$ cat src/rtl/phase_sequencer.sv
// Phase sequencer: generates the 3-bit execution phase, latches the instruction register
// and holds the S/Z/C/V flags. Define PHASE_SEQ_ICOUNT_EN to build the retired-instruction counter.
module phase_sequencer #(
  parameter int unsigned IR_WIDTH     = 16,
  parameter int unsigned ICOUNT_WIDTH = 32,
  parameter logic [2:0]  FLAG_PHASE   = 3'b011
) (
  input  logic                    clk,
  input  logic                    rst,
  input  logic                    start,
  input  logic                    stop,
  input  logic                    step,
  input  logic                    hlt,
  input  logic [IR_WIDTH-1:0]     mem_rdata,
  input  logic [3:0]              alu_flags,
  input  logic                    flag_we,
  output logic [2:0]              phase,
  output logic [IR_WIDTH-1:0]     ir,
  output logic                    S,
  output logic                    Z,
  output logic                    C,
  output logic                    V,
  output logic                    pc_update,
  output logic                    running,
  output logic                    halted,
  output logic [ICOUNT_WIDTH-1:0] icount
);

  typedef enum logic [1:0] {StIdle, StRun, StStep, StHalt} state_e;

  state_e                state_q, state_d;
  logic [2:0]            phase_q, phase_d;
  logic                  stop_pend_q, stop_pend_d;
  logic                  start_q, stop_q, step_q;
  logic [IR_WIDTH-1:0]   ir_q;
  logic [3:0]            flags_q;

  logic start_edge, stop_edge, step_edge;
  logic hlt_valid, retire;

  assign start_edge = start & ~start_q;
  assign stop_edge  = stop & ~stop_q;
  assign step_edge  = step & ~step_q;

  // Decoder hlt is only meaningful once the instruction has been latched.
  assign hlt_valid = hlt && (phase_q >= 3'd2) && (phase_q <= 3'd5);
  assign retire    = (phase_q == 3'd5) && (state_q == StRun || state_q == StStep) && !hlt;

  always_comb begin
    state_d     = state_q;
    phase_d     = phase_q;
    stop_pend_d = stop_pend_q;
    unique case (state_q)
      StIdle: begin
        phase_d     = 3'd0;
        stop_pend_d = 1'b0;
        if (start_edge) begin
          state_d = StRun;
          phase_d = 3'd1;
        end else if (step_edge) begin
          state_d = StStep;
          phase_d = 3'd1;
        end
      end
      StRun: begin
        if (stop_edge) stop_pend_d = 1'b1;
        if (hlt_valid) begin
          state_d     = StHalt;
          phase_d     = 3'd0;
          stop_pend_d = 1'b0;
        end else if (phase_q == 3'd5) begin
          if (stop_pend_q) begin
            state_d     = StIdle;
            phase_d     = 3'd0;
            stop_pend_d = 1'b0;
          end else begin
            phase_d = 3'd1;
          end
        end else if (phase_q >= 3'd1 && phase_q <= 3'd4) begin
          phase_d = phase_q + 3'd1;
        end else begin
          state_d     = StIdle;
          phase_d     = 3'd0;
          stop_pend_d = 1'b0;
        end
      end
      StStep: begin
        if (hlt_valid) begin
          state_d = StHalt;
          phase_d = 3'd0;
        end else if (phase_q >= 3'd1 && phase_q <= 3'd4) begin
          phase_d = phase_q + 3'd1;
        end else begin
          state_d = StIdle;
          phase_d = 3'd0;
        end
      end
      StHalt: begin
        phase_d     = 3'd0;
        stop_pend_d = 1'b0;
      end
      default: begin
        state_d     = StIdle;
        phase_d     = 3'd0;
        stop_pend_d = 1'b0;
      end
    endcase
  end

  always_ff @(posedge clk) begin
    if (!rst) begin
      state_q     <= StIdle;
      phase_q     <= 3'd0;
      stop_pend_q <= 1'b0;
      start_q     <= 1'b0;
      stop_q      <= 1'b0;
      step_q      <= 1'b0;
      ir_q        <= '0;
      flags_q     <= 4'd0;
    end else begin
      state_q     <= state_d;
      phase_q     <= phase_d;
      stop_pend_q <= stop_pend_d;
      start_q     <= start;
      stop_q      <= stop;
      step_q      <= step;
      if (phase_q == 3'd1) ir_q <= mem_rdata;
      if (phase_q == FLAG_PHASE && flag_we) flags_q <= alu_flags;
    end
  end

`ifdef PHASE_SEQ_ICOUNT_EN
  logic [ICOUNT_WIDTH-1:0] icount_q;

  always_ff @(posedge clk) begin
    if (!rst) begin
      icount_q <= '0;
    end else if (retire) begin
      icount_q <= icount_q + 1'b1;
    end
  end

  assign icount = icount_q;
`else
  logic unused_retire;
  assign unused_retire = retire;
  assign icount        = '0;
`endif

  assign phase     = phase_q;
  assign ir        = ir_q;
  assign S         = flags_q[3];
  assign Z         = flags_q[2];
  assign C         = flags_q[1];
  assign V         = flags_q[0];
  assign pc_update = (phase_q == 3'd5);
  assign running   = (state_q == StRun);
  assign halted    = (state_q == StHalt);

endmodule
$ cat config.mk
export PLATFORM = asap7
export DESIGN_NAME = phase_sequencer
export DESIGN_NICKNAME = d
export VERILOG_FILES = /design/src/rtl/phase_sequencer.sv
export SDC_FILE = /design/constraint.sdc
export NUM_CORES = 1
export LEC_CHECK = 0
export BUFFER_PORTS_ARGS = -buffer_cell BUFx2_ASAP7_75t_R
export CORE_MARGIN = 2
export CORE_UTILIZATION = 43
export CORNER = TC
export CTS_BUF_LIST = BUFx16f_ASAP7_75t_R
export CTS_CLUSTER_SIZE = 24
export DETAILED_ROUTE_END_ITERATION = 10
export PLACE_DENSITY = 0.74
export SLEW_MARGIN = 10
export SYNTH_ARGS = -nofsm -noshare
export SYNTH_HDL_FRONTEND = slang
export SYNTH_SLANG_ARGS = --single-unit
$ cat constraint.sdc
# times in ps, capacitances in fF
create_clock -name clk -period 217 [get_ports clk]
set_input_delay 10.85 -clock clk [delete_from_list [all_inputs] [get_ports clk]]
set_output_delay 10.85 -clock clk [all_outputs]
set_load 10 [all_outputs]
=== After elaboration in Yosys (flattened, before gate mapping) ===
Index checks and enable logic that the tools add are counted.

* Register bits: 29
* Input bits: 27
* Word-level logic and storage cells: 58

* Add/sub/neg operators: 1
* Order comparisons: 4
* Equal/unequal tests: 8
* Muxes and demuxes: 22
* Bitwise gates (word level): 6
* Reduce and logical (&&, ||, !) cells: 9

{| class="wikitable"
|+ Operator list
! kind !! count
|-
| 2-bit 2-to-1 mux || 7
|-
| 3-bit 2-to-1 mux || 4
|-
| 3-bit case mux with 4 select lines || 1
|-
| 1-bit 2-to-1 mux || 8
|-
| 3-bit <= comparator, second input constant || 2
|-
| 2-bit case mux with 3 select lines || 1
|-
| 2-bit == test, second input constant || 2
|-
| 1-bit logical AND || 4
|-
| 4-bit by 2-bit inequality test with 1-bit output, second input constant || 1
|-
| 3-bit by 1-bit adder with 3-bit output, second input constant || 1
|-
| 1-bit AND || 3
|-
| 3-bit by 1-bit == test with 1-bit output, second input constant || 1
|-
| 3-bit by 2-bit == test with 1-bit output, second input constant || 1
|-
| 3-bit == test, second input constant || 1
|-
| 3-bit by 1-bit >= comparator with 1-bit output, second input constant || 1
|-
| 3-bit by 2-bit >= comparator with 1-bit output, second input constant || 1
|-
| 3-bit inequality test, second input constant || 1
|-
| 1-bit NOT || 3
|-
| 3-bit AND reduction || 1
|-
| 3-bit nonzero test || 1
|-
| 2-bit by 1-bit == test with 1-bit output, second input constant || 1
|-
| 2-bit zero test || 1
|-
| 1-bit case mux with 2 select lines || 1
|-
| 2-bit nonzero test || 1
|-
| 2-bit OR reduction || 1
|}

=== Depth between registers and ports, before layout ===
Gate-level depths: netlist of the first run.

* Depth in word-level cells: 7
* Depth in mapped cells: 6
* Depth with buffers taken out: 4

=== Least setup slack after synthesis of the first run ===
OpenSTA, ideal clock, no wires.

* Kind: reg2reg
* Start point: register state_q[0]
* End point: register stop_pend_q
* Setup time: 17.8 ps
* Arrival: 219.6 ps
* Data required time: 199.2 ps
* Path slack: -20.4 ps
* Cell stages (with the launch flop): 5
* Path buffers: 0
* Cells stage by stage: DFFHQNx1 > INVx1 > AND2x2 > AND5x1 > OA21x2

* Elaborated cells between the ends (all ways): 6
* Those cells by class: 2 x eq/ne; 1 x mux; 3 x reduce/logical

{| class="wikitable"
|+ RTL lines
! element !! line !! source
|-
| start: declaration || 31 || <nowiki>state_e state_q, state_d;</nowiki>
|-
| start signal: assignment || 112 || <nowiki>state_q <= StIdle;</nowiki>
|-
| start signal: assignment || 121 || <nowiki>state_q <= state_d;</nowiki>
|-
| 2-bit by 1-bit == test with 1-bit output (*) || n/a ||
|-
| via running || 24 || <nowiki>output logic running,</nowiki>
|-
| 1-bit case mux with 2 select lines / 2-bit nonzero test (equally long branches) || n/a ||
|-
| end signal: assignment || 123 || <nowiki>stop_pend_q <= stop_pend_d;</nowiki>
|-
| end: declaration || 33 || <nowiki>logic stop_pend_q, stop_pend_d;</nowiki>
|}

Mark *: on every way through the listed nets, which the timed path passes. The rest lies on a longest branch.
A chain may end at the register's enable or synchronous reset.

=== Final worst setup path of the first run ===
* Start point: register phase_q[2], in the netlist phase[2]
* End point: register ir_q[5], in the netlist ir[5]

* Cells in the longest elaborated chain, start to end: 1

{| class="wikitable"
|+ RTL lines
! element !! line !! source
|-
| start: declaration || 32 || <nowiki>logic [2:0] phase_q, phase_d;</nowiki>
|-
| start signal: assignment || 122 || <nowiki>phase_q <= phase_d;</nowiki>
|-
| 3-bit by 1-bit == test with 1-bit output || 127 || <nowiki>if (phase_q == 3'd1) ir_q <= mem_rdata;</nowiki>
|-
| end signal: assignment || 127 ||
|-
| end: declaration || 35 || <nowiki>logic [IR_WIDTH-1:0] ir_q;</nowiki>
|}

Every way passes these cells.

==> results.yml, run 1 <==
status:
  status: "finished, final reports clean"
synthesis:
  netlist_instances: 192
  syn_area_um2: 22.63
  seq_area_frac_synth: 0.3737
  netlist_top_cells_area: "DFFHQNx1 37%, BUFx2 12%, OA211x2 10%"
  synth_top_cell_by_area: "DFFHQNx1"
  yosysWarnings: 1
  synth.distinct_cells: 30
  synth_top_area_frac: 0.3737
  syn_avg_cell_area_um2: 0.1179
  synth_seq_cells: 29
finish:
  n_antenna_cell: 0
  postLayoutCellArea_um2: 29.29
  fill_cells: 303
  syn2layout_area_growth_pct: 29.45
  drive_gt1_frac: 0.4409
  fin_util: 0.5810
  nets: 280
min_path:
  worstHoldStart: "mem_rdata[11]"
  hp-class: "in -> reg"
critical_path:
  reg2reg_to: "ir[5]$_SDFFE_PN0P_"
  arrival_ps: 239
  slowest_delay_ps: 56
  worstReg2RegStart: "phase[2]$_SDFF_PN0_"
  crit_path_start: "phase[2]$_SDFF_PN0_"
  crit_path_end_kind: "flip-flop"
  crit_path_end: "ir[5]$_SDFFE_PN0P_"
  required_ps: 242
  crit_path_top_delay_cell: "DFFHQNx1"
  r2r_slack_ps: 3
  path_common_cell: "BUFx6f"
  path_max_fanout: 17
  ff2ff_path_depth: 6
  criticalPathCategory: "reg -> reg"
  cp-start-kind: "flip-flop"
  crit_chain: "BUFx6f > INVx11 > OR3x2 > BUFx6f > NAND2x1 > OA211x2"
sta:
  whs_ps: 3.905
  slew_headroom: 0.7301
  post-route-period-util: 0.9870
  hold_viol_final: 0
  worst_slew_pin_slew_ps: 86.36
  setup_violations: 0
  setup_ws_ps: 2.824
  rsz0062_at_grt: "true"
  slew_violations: 0
  max_freq_ghz: 4.669
  fin_crit_ps: 214.2
  fin_worst_skew_ps: 2.435
die:
  fp.dieW_um: 11.25
  die_height_um: 11.25
  start_util: 0.4488
  std_cell_rows: 26
  fp.coreArea_um2: 50.42
  dieArea_um2: 126.7
  io_pins: 85
clock_tree:
  clockBufferDepth: 2
  clkSlewWorstSetupHoldPaths_ps: 10
  cts_made_buffers: 5
  insertion_delay_ps: 40
  root_buffer: "BUFx16f"
  cts.sinks: 29
  cts_tree: "built"
  htree_levels: 2
routing:
  wl_m2_um: 205
  drc_errors: 0
  m3_length_um: 219
  drt_iter0_markers: 47
  top_layer_used: "M5"
  wl_m4_um: 54
  wl_per_cell_um: 1.690
  ant_nets: 0
  drtPass1Iterations: 2
  num_vias: 1657
  finalWirelength_um: 517
  viasPerCell: 5.415
pwr:
  pwr_density_cell_nw_per_um2: 24770
  p_leak_nw: 27.53
  p_total_w: 0.0007256
  peakVddDrop_mv: 5.183
grt:
  gr-total-overflow: 0
  first_global_vias: 1574
  grt_pass1_wl_um: 809
  grt_max_degree: 30
  grt_usage: 0.05064
placement:
  hpwlAfterDp_um: 417.8
  io_buffers: 52
  pre_cts_ws_ps: -2.255
  gp_congestion: 0.5041
  place_area_um2: 27.10
run:
  cap_violations: 0
logic make-up (layout without fill, tap and decap cells):
group                  after synthesis  count (layout)  synth area share
AO/OA/AOI/OAI                       36              36            0.1823
XOR/XNOR                             2               2           0.01482
buffers and inverters               73             104            0.2204
flip-flops                          29              29            0.3737
other                                1              32          0.001933
AND/OR/NAND/NOR                     51              51            0.2068
flip-flops by register name, summed over array words and instances, names as in the netlist:
name,count
state_q,2
stop_q,1
start_q,1
ir,16
phase,3
stop_pend_q,1
step_q,1
flags_q,4
synthesized netlist by cell type:
cell type	instances
INVx5	1
OR3x2	1
AND4x1	2
OR5x1	1
NAND3x1	1
AOI221x1	1
TIELOx1	1
AND2x2	6
INVx1	28
AO21x1	5
OR3x1	6
AOI22x1	2
OA211x2	20
BUFx3	2
BUFx6f	3
NOR2x1	1
INVx4	1
OR4x1	1
XOR2x1	1
BUFx12f	1
OA21x2	5
AOI21x1	1
OAI21x1	2
DFFHQNx1	29
XNOR2x2	1
OR2x2	2
AND5x1	2
AND3x1	5
BUFx2	37
NAND2x1	23
worst max-delay path, delay by kind of cell (launching register included):
family | cells | cell delay, ps
buffers and inverters | 3 | 61
flip-flops | 1 | 56
AND/OR/NAND/NOR | 2 | 50
AO/OA/AOI/OAI | 1 | 28
area by class of cell:
cell class	count	area, um^2	area share
sequential	29	8.456	0.2887
tap	52	1.516	0.05177
timing repair buffer	66	5.365	0.1832
clock inverter	3	0.1604	0.005475
clock buffer	5	1.604	0.05475
multi-input combinational	89	9.215	0.3146
tie	32	1.400	0.04779
inverter	30	1.575	0.05376
metrics by stage:
stage,cells,TNS (ps)
6_report,306,0
4_1_cts,305,0
2_1_floorplan,223,-57.79
3_3_place_gp,294,0
3_5_place_dp,294,-7.780
5_1_grt,306,-10.71
routing by layer:
layer  track usage  up-vias
M7               0        -
M2          0.1118      799
M4         0.02598       52
M3         0.08867      128
M1               -      678
M6               0        0
M5         0.02276        0
power by group:
group	total [W]	internal [W]	switching [W]
Clock	0.000232	0.000162	0.0000708
Combinational	0.000278	0.0000918	0.000186
Sequential	0.000216	0.000199	0.0000167
repair_timing:
action,in CTS,in global routing
setup buffers,0,1
pin swaps,0,1
hold buffers,3,0
setup endpoints to repair,1,20
resized for setup,1,4
endpoints found under the hold margin,3,0
cell usage in the layout (no fill, tap or decap), types with 2 or more instances in the layout:
cell | netlist | routed
BUFx2 | 37 | 54
TIELOx1 | 1 | 32
DFFHQNx1 | 29 | 29
INVx1 | 28 | 28
NAND2x1 | 23 | 23
OA211x2 | 20 | 20
OR3x1 | 6 | 6
BUFx6f | 3 | 6
AND2x2 | 6 | 5
AND3x1 | 5 | 5
AO21x1 | 5 | 5
OA21x2 | 5 | 5
BUFx16f | 0 | 5
BUFx3 | 2 | 5
INVx2 | 0 | 3
AOI22x1 | 2 | 2
AND5x1 | 2 | 2
AND4x1 | 2 | 2
OAI21x1 | 2 | 2
OR2x2 | 2 | 2
how the worst min path moves through the flow:
stage	slack, ps	cells past startpoint	to
final	4	2	ir[11]$_SDFFE_PN0P_
after global routing	3	2	ir[11]$_SDFFE_PN0P_
after CTS	5	2	ir[11]$_SDFFE_PN0P_
after detailed placement	35	2	stop_q$_SDFF_PN0_
after global placement	35	2	stop_q$_SDFF_PN0_
after floorplan	17	1	stop_q$_SDFF_PN0_
Power figures use the tool's default switching activity.
==> run 2: changes to the inputs <==
CORE_UTILIZATION = 49   (was 43)
PLACE_DENSITY = 0.79   (was 0.74)
clock period = 280 ps   (was 217 ps; I/O delays follow)
==> results.yml, run 2 (synthesis gave the netlist of run 1 again) <==
critical_path:
  r2r_slack_ps: 42
  path_buf_inv: 3
  required_ps: 266
  crit_path_top_delay_cell: "DFFHQNx1"
  cp.depth: 4
  worstReg2RegStart: "phase[1]$_SDFF_PN0_"
  crit_chain: "BUFx3 > OR3x1 > INVx1 > BUFx2"
  crit_path_end_kind: "output pin"
  criticalPathCategory: "reg -> out"
  path_delay_family: "buffers and inverters"
  arrival_ps: 230
  path_max_fanout: 8
  ff2ff_path_depth: 5
  cp-start-kind: "flip-flop"
  slowest_delay_ps: 68
  reg2reg_to: "ir[4]$_SDFFE_PN0P_"
finish:
  n_antenna_cell: 0
  largest_register_ffs: 16
  stdcell_count: 294
  mostFrequentLayoutCells: "54 x BUFx2, 32 x TIELOx1, 29 x INVx1, 29 x DFFHQNx1, 23 x NAND2x1"
  nets: 272
  drive_gt1_frac: 0.4146
  mostFrequentLayoutCell: "BUFx2"
  syn2layout_area_growth_pct: 23.45
sta:
  hold_viol_final: 0
  slew_violations: 0
  fin_crit_ps: 244.2
  fin_worst_skew_ps: 1.769
  slew_headroom: 0.7005
  post-route-period-util: 0.8723
  worst_slew_pin_slew_ps: 95.85
  rsz0062_at_grt: "false"
  whs_ps: 2.203
  max_freq_ghz: 4.094
  finalSetupTns_ps: 0
  setup_violations: 0
run:
  cap_violations: 0
grt:
  grt_usage: 0.05272
  first_global_vias: 1592
  grt_max_degree: 33
  grt_pass1_wl_um: 759
  gr-total-overflow: 0
die:
  die_height_um: 10.80
  start_util: 0.5215
  std_cell_rows: 24
  dieArea_um2: 116.5
  fp.dieW_um: 10.80
  fp.coreArea_um2: 43.39
  io_pins: 85
pwr:
  p_int_w: 0.0003435
  pwr-share-comb: 0.363
  switchingPower_w: 0.0002105
  p_total_w: 0.0005540
  p_leak_nw: 24.59
  pwr_density_cell_nw_per_um2: 19830
  clock_power_share: 0.328
  peakVddDrop_mv: 4.810
  swShare: 0.3799
  seqPwrFrac: 0.309
clock_tree:
  htree_levels: 2
  post_cts_resized: 0
  cts.sinks: 29
  root_buffer: "BUFx16f"
  clkSlewWorstSetupHoldPaths_ps: 9
  cts_tree: "built"
  clockBufferDepth: 2
  insertion_delay_ps: 39
  cts_made_buffers: 5
placement:
  place_inst: 284
  hpwlAfterDp_um: 408.7
  gp_congestion: 0.5242
  io_buffers: 52
routing:
  drtPass1Iterations: 2
  finalWirelength_um: 505
  drc_errors: 0
  num_vias: 1634
  wl_per_cell_um: 1.718
  ant_nets: 0
  drt_iter0_markers: 50
  viasPerCell: 5.558
min_path:
  hp-class: "in -> reg"
  worstHoldStart: "start"
  min_path_cells: 2
  min_to: "start_q$_SDFF_PN0_"
status:
  status: "finished, final reports clean"
## run 2: cell types whose count changed in the layout (fill, tap and decap cells not counted), sizes merged
cell / change
BUF: -8
## run 2: worst max-delay path by stage
stage / startpoint / to / slack [ps]
floorplan: state_q[0]$_SDFFE_PN0P_ / stop_pend_q$_SDFFE_PN0P_ / 43
global placement: phase[1]$_SDFF_PN0_ / stop_pend_q$_SDFFE_PN0P_ / 44
detailed placement: phase[1]$_SDFF_PN0_ / stop_pend_q$_SDFFE_PN0P_ / 40
CTS: phase[2]$_SDFF_PN0_ / pc_update / 34
global route: phase[2]$_SDFF_PN0_ / pc_update / 30
finish: phase[2]$_SDFF_PN0_ / pc_update / 36
## run 2: repair_timing
action                    CTS  global route
hold buffers                2             0
setup buffers               0             0
hold endpoints to repair    2             0
## run 2: worst register-to-register path, stage by stage, from the launching register on
cell and delay [ps]:
DFFHQNx1 88, INVx5 17, OR3x2 38, BUFx6f 33, NAND2x1 21, OA211x2 28
## run 2: power by group through the flow
stage	Clock, W	Sequential (W)	Combinational [W]
6_report	0.000182	0.000171	0.000201
5_1_grt	0.000187	0.000172	0.000209
4_1_cts	0.000183	0.000171	0.000202
3_5_place_dp	0	0.000174	0.000201
3_3_place_gp	0	0.000174	0.000199
2_1_floorplan	0	0.000168	0.000185
## run 2: area by class of cell
| cell class | count | area (um^2) |
|---|---|---|
| Inverter | 30 | 1.414 |
| Sequential cell | 29 | 8.456 |
| Fill cell | 254 | 15.45 |
| Timing Repair Buffer | 58 | 4.345 |
| Clock buffer | 5 | 1.604 |
| Clock inverter | 3 | 0.1750 |
| Tap cell | 48 | 1.400 |
| Tie cell | 32 | 1.400 |
| Multi-Input combinational cell | 89 | 9.142 |
## run 2: per-layer routing
| metal | wire [um] | share of wire | track usage | vias to the layer above |
|---|---|---|---|---|
| M1 | - | - | - | 662 |
| M2 | 178 | 0.35 | 0.1024 | 798 |
| M3 | 208 | 0.41 | 0.09489 | 119 |
| M4 | 63 | 0.12 | 0.03008 | 55 |
| M5 | 54 | 0.11 | 0.03313 | 0 |
| M6 | 0 | 0 | 0 | 0 |
| M7 | 0 | 0 | 0 | - |
## run 2: stage by stage
step | setup slack (ps) | utilization | area [um^2]
floorplan | 42.55 | - | 23.98
global placement | 44.01 | 0.5995 | 26.01
detailed placement | 40.20 | 0.5995 | 26.01
CTS | 34.25 | 0.6438 | 27.94
global route | 29.61 | 0.6438 | 27.94
finish | 35.76 | 0.6438 | 27.94
==> run 3: changes to the inputs <==
HOLD_SLACK_MARGIN = 5.0   (was default)
==> results.yml, run 3 (synthesis gave the netlist of run 1 again) <==
critical_path:
  slowest_delay_ps: 68
  cp-start-kind: "flip-flop"
  required_ps: 266
  criticalPathCategory: "reg -> out"
  path_max_fanout: 8
  crit_path_top_delay_cell: "DFFHQNx1"
  crit_path_end_kind: "output pin"
  crit_chain: "BUFx3 > OR3x1 > INVx1 > BUFx2"
  arrival_ps: 230
die:
  io_pins: 85
  std_cell_rows: 24
  start_util: 0.5215
  die_height_um: 10.80
  dieArea_um2: 116.5
  fp.coreArea_um2: 43.39
  fp.dieW_um: 10.80
sta:
  slew_headroom: 0.7000
  max_freq_ghz: 4.092
  fin_worst_skew_ps: 1.892
  finalSetupTns_ps: 0
  worst_slew_pin_slew_ps: 96.00
  hold_viol_final: 0
  setup_violations: 0
  fin_crit_ps: 244.4
  post-route-period-util: 0.8728
  slew_violations: 0
  rsz0062_at_grt: "false"
  setup_ws_ps: 35.62
finish:
  mostFrequentLayoutCell: "BUFx2"
  regArea_um2: 8.456
  largest_register_ffs: 16
  mostFrequentLayoutCells: "55 x BUFx2, 32 x TIELOx1, 29 x INVx1, 29 x DFFHQNx1, 23 x NAND2x1"
  multi_input_area_um2: 9.142
  drive_gt1_frac: 0.4170
  n_antenna_cell: 0
  fill_cells: 255
  syn2layout_area_growth_pct: 23.78
  nets: 273
routing:
  wl_per_cell_um: 1.712
  finalWirelength_um: 505
  drt_iter0_markers: 54
  ant_nets: 0
  drtPass1Iterations: 3
  drc_errors: 0
  num_vias: 1630
  viasPerCell: 5.525
clock_tree:
  htree_levels: 2
  clkSlewWorstSetupHoldPaths_ps: 9
  insertion_delay_ps: 39
  cts_tree: "built"
  clockBufferDepth: 2
  cts_setup_buffers: 0
  cts.sinks: 29
  cts_made_buffers: 5
  root_buffer: "BUFx16f"
pwr:
  pwr_density_cell_nw_per_um2: 19790
  swShare: 0.3798
  pwr-share-comb: 0.363
  p_leak_nw: 24.66
  peakVddDrop_mv: 4.812
  clock_power_share: 0.328
  seqPwrFrac: 0.309
  switchingPower_w: 0.0002105
  p_total_w: 0.0005542
  p_int_w: 0.0003437
grt:
  gr-total-overflow: 0
  grt_pass1_wl_um: 760
  grt_usage: 0.05284
  first_global_vias: 1595
  grt_max_degree: 33
min_path:
  hp-class: "in -> reg"
placement:
  io_buffers: 52
  pre_cts_ws_ps: 40.20
  gp_congestion: 0.5242
  hpwlAfterDp_um: 408.7
run:
  cap_violations: 0
status:
  status: "finished, final reports clean"
## run 3: worst max-delay path, delay by kind of cell (launching register included)
kind | cells | cell delay (ps)
buf+inv | 3 | 85
flops | 1 | 68
simple gates | 1 | 36
## run 3: repair_timing
item                      4_1_cts  5_1_grt
hold endpoints to repair        3        0
hold buffers                    3        0
resized for setup               0        0
## run 3: power by group through the flow
stage          sequential (W)  combinational [W]  clock, W
2_1_floorplan        0.000168           0.000185         0
3_3_place_gp         0.000174           0.000199         0
3_5_place_dp         0.000174           0.000201         0
4_1_cts              0.000171           0.000202  0.000183
5_1_grt              0.000172           0.000210  0.000187
6_report             0.000171           0.000201  0.000182
## run 3: layer usage
layer,wire length [um],GRT usage,vias to the layer above
M1,-,-,664
M2,177,0.1030,790
M3,209,0.09489,121
M4,64,0.03008,55
M5,54,0.03313,0
M6,0,0,0
M7,0,0,-
## run 3: per-stage QoR
| stage | instances | utilization | area [um^2] | hold WS, ps |
|---|---|---|---|---|
| detailed placement | 284 | 0.5995 | 26.01 | 38.62 |
| floorplan | 223 | - | 23.98 | 20.05 |
| finish | 295 | 0.6455 | 28.01 | 8.449 |
| global route | 295 | 0.6455 | 28.01 | 7.663 |
| global placement | 284 | 0.5995 | 26.01 | 38.15 |
| CTS | 295 | 0.6455 | 28.01 | 7.724 |
## run 3: worst paths after layout
kind                                start                       to  slack (ps)  cells past startpoint
setup reg to reg      phase[1]$_SDFF_PN0_       ir[4]$_SDFFE_PN0P_          42                      5
hold / removal               mem_rdata[6]       ir[6]$_SDFFE_PN0P_           8                      2
hold reg to reg   state_q[1]$_SDFFE_PN0P_  state_q[0]$_SDFFE_PN0P_          83                      2
setup / recovery      phase[2]$_SDFF_PN0_                pc_update          36                      4
## run 3: area by class of cell
type | count | share of cell area
flip-flops and latches | 29 | 0.3019
inverters | 30 | 0.05049
well taps | 48 | 0.04997
clock inverters | 3 | 0.006247
clock buffers | 5 | 0.05726
tie cells | 32 | 0.04997
repair buffers | 59 | 0.1577
multi-input cells | 89 | 0.3264
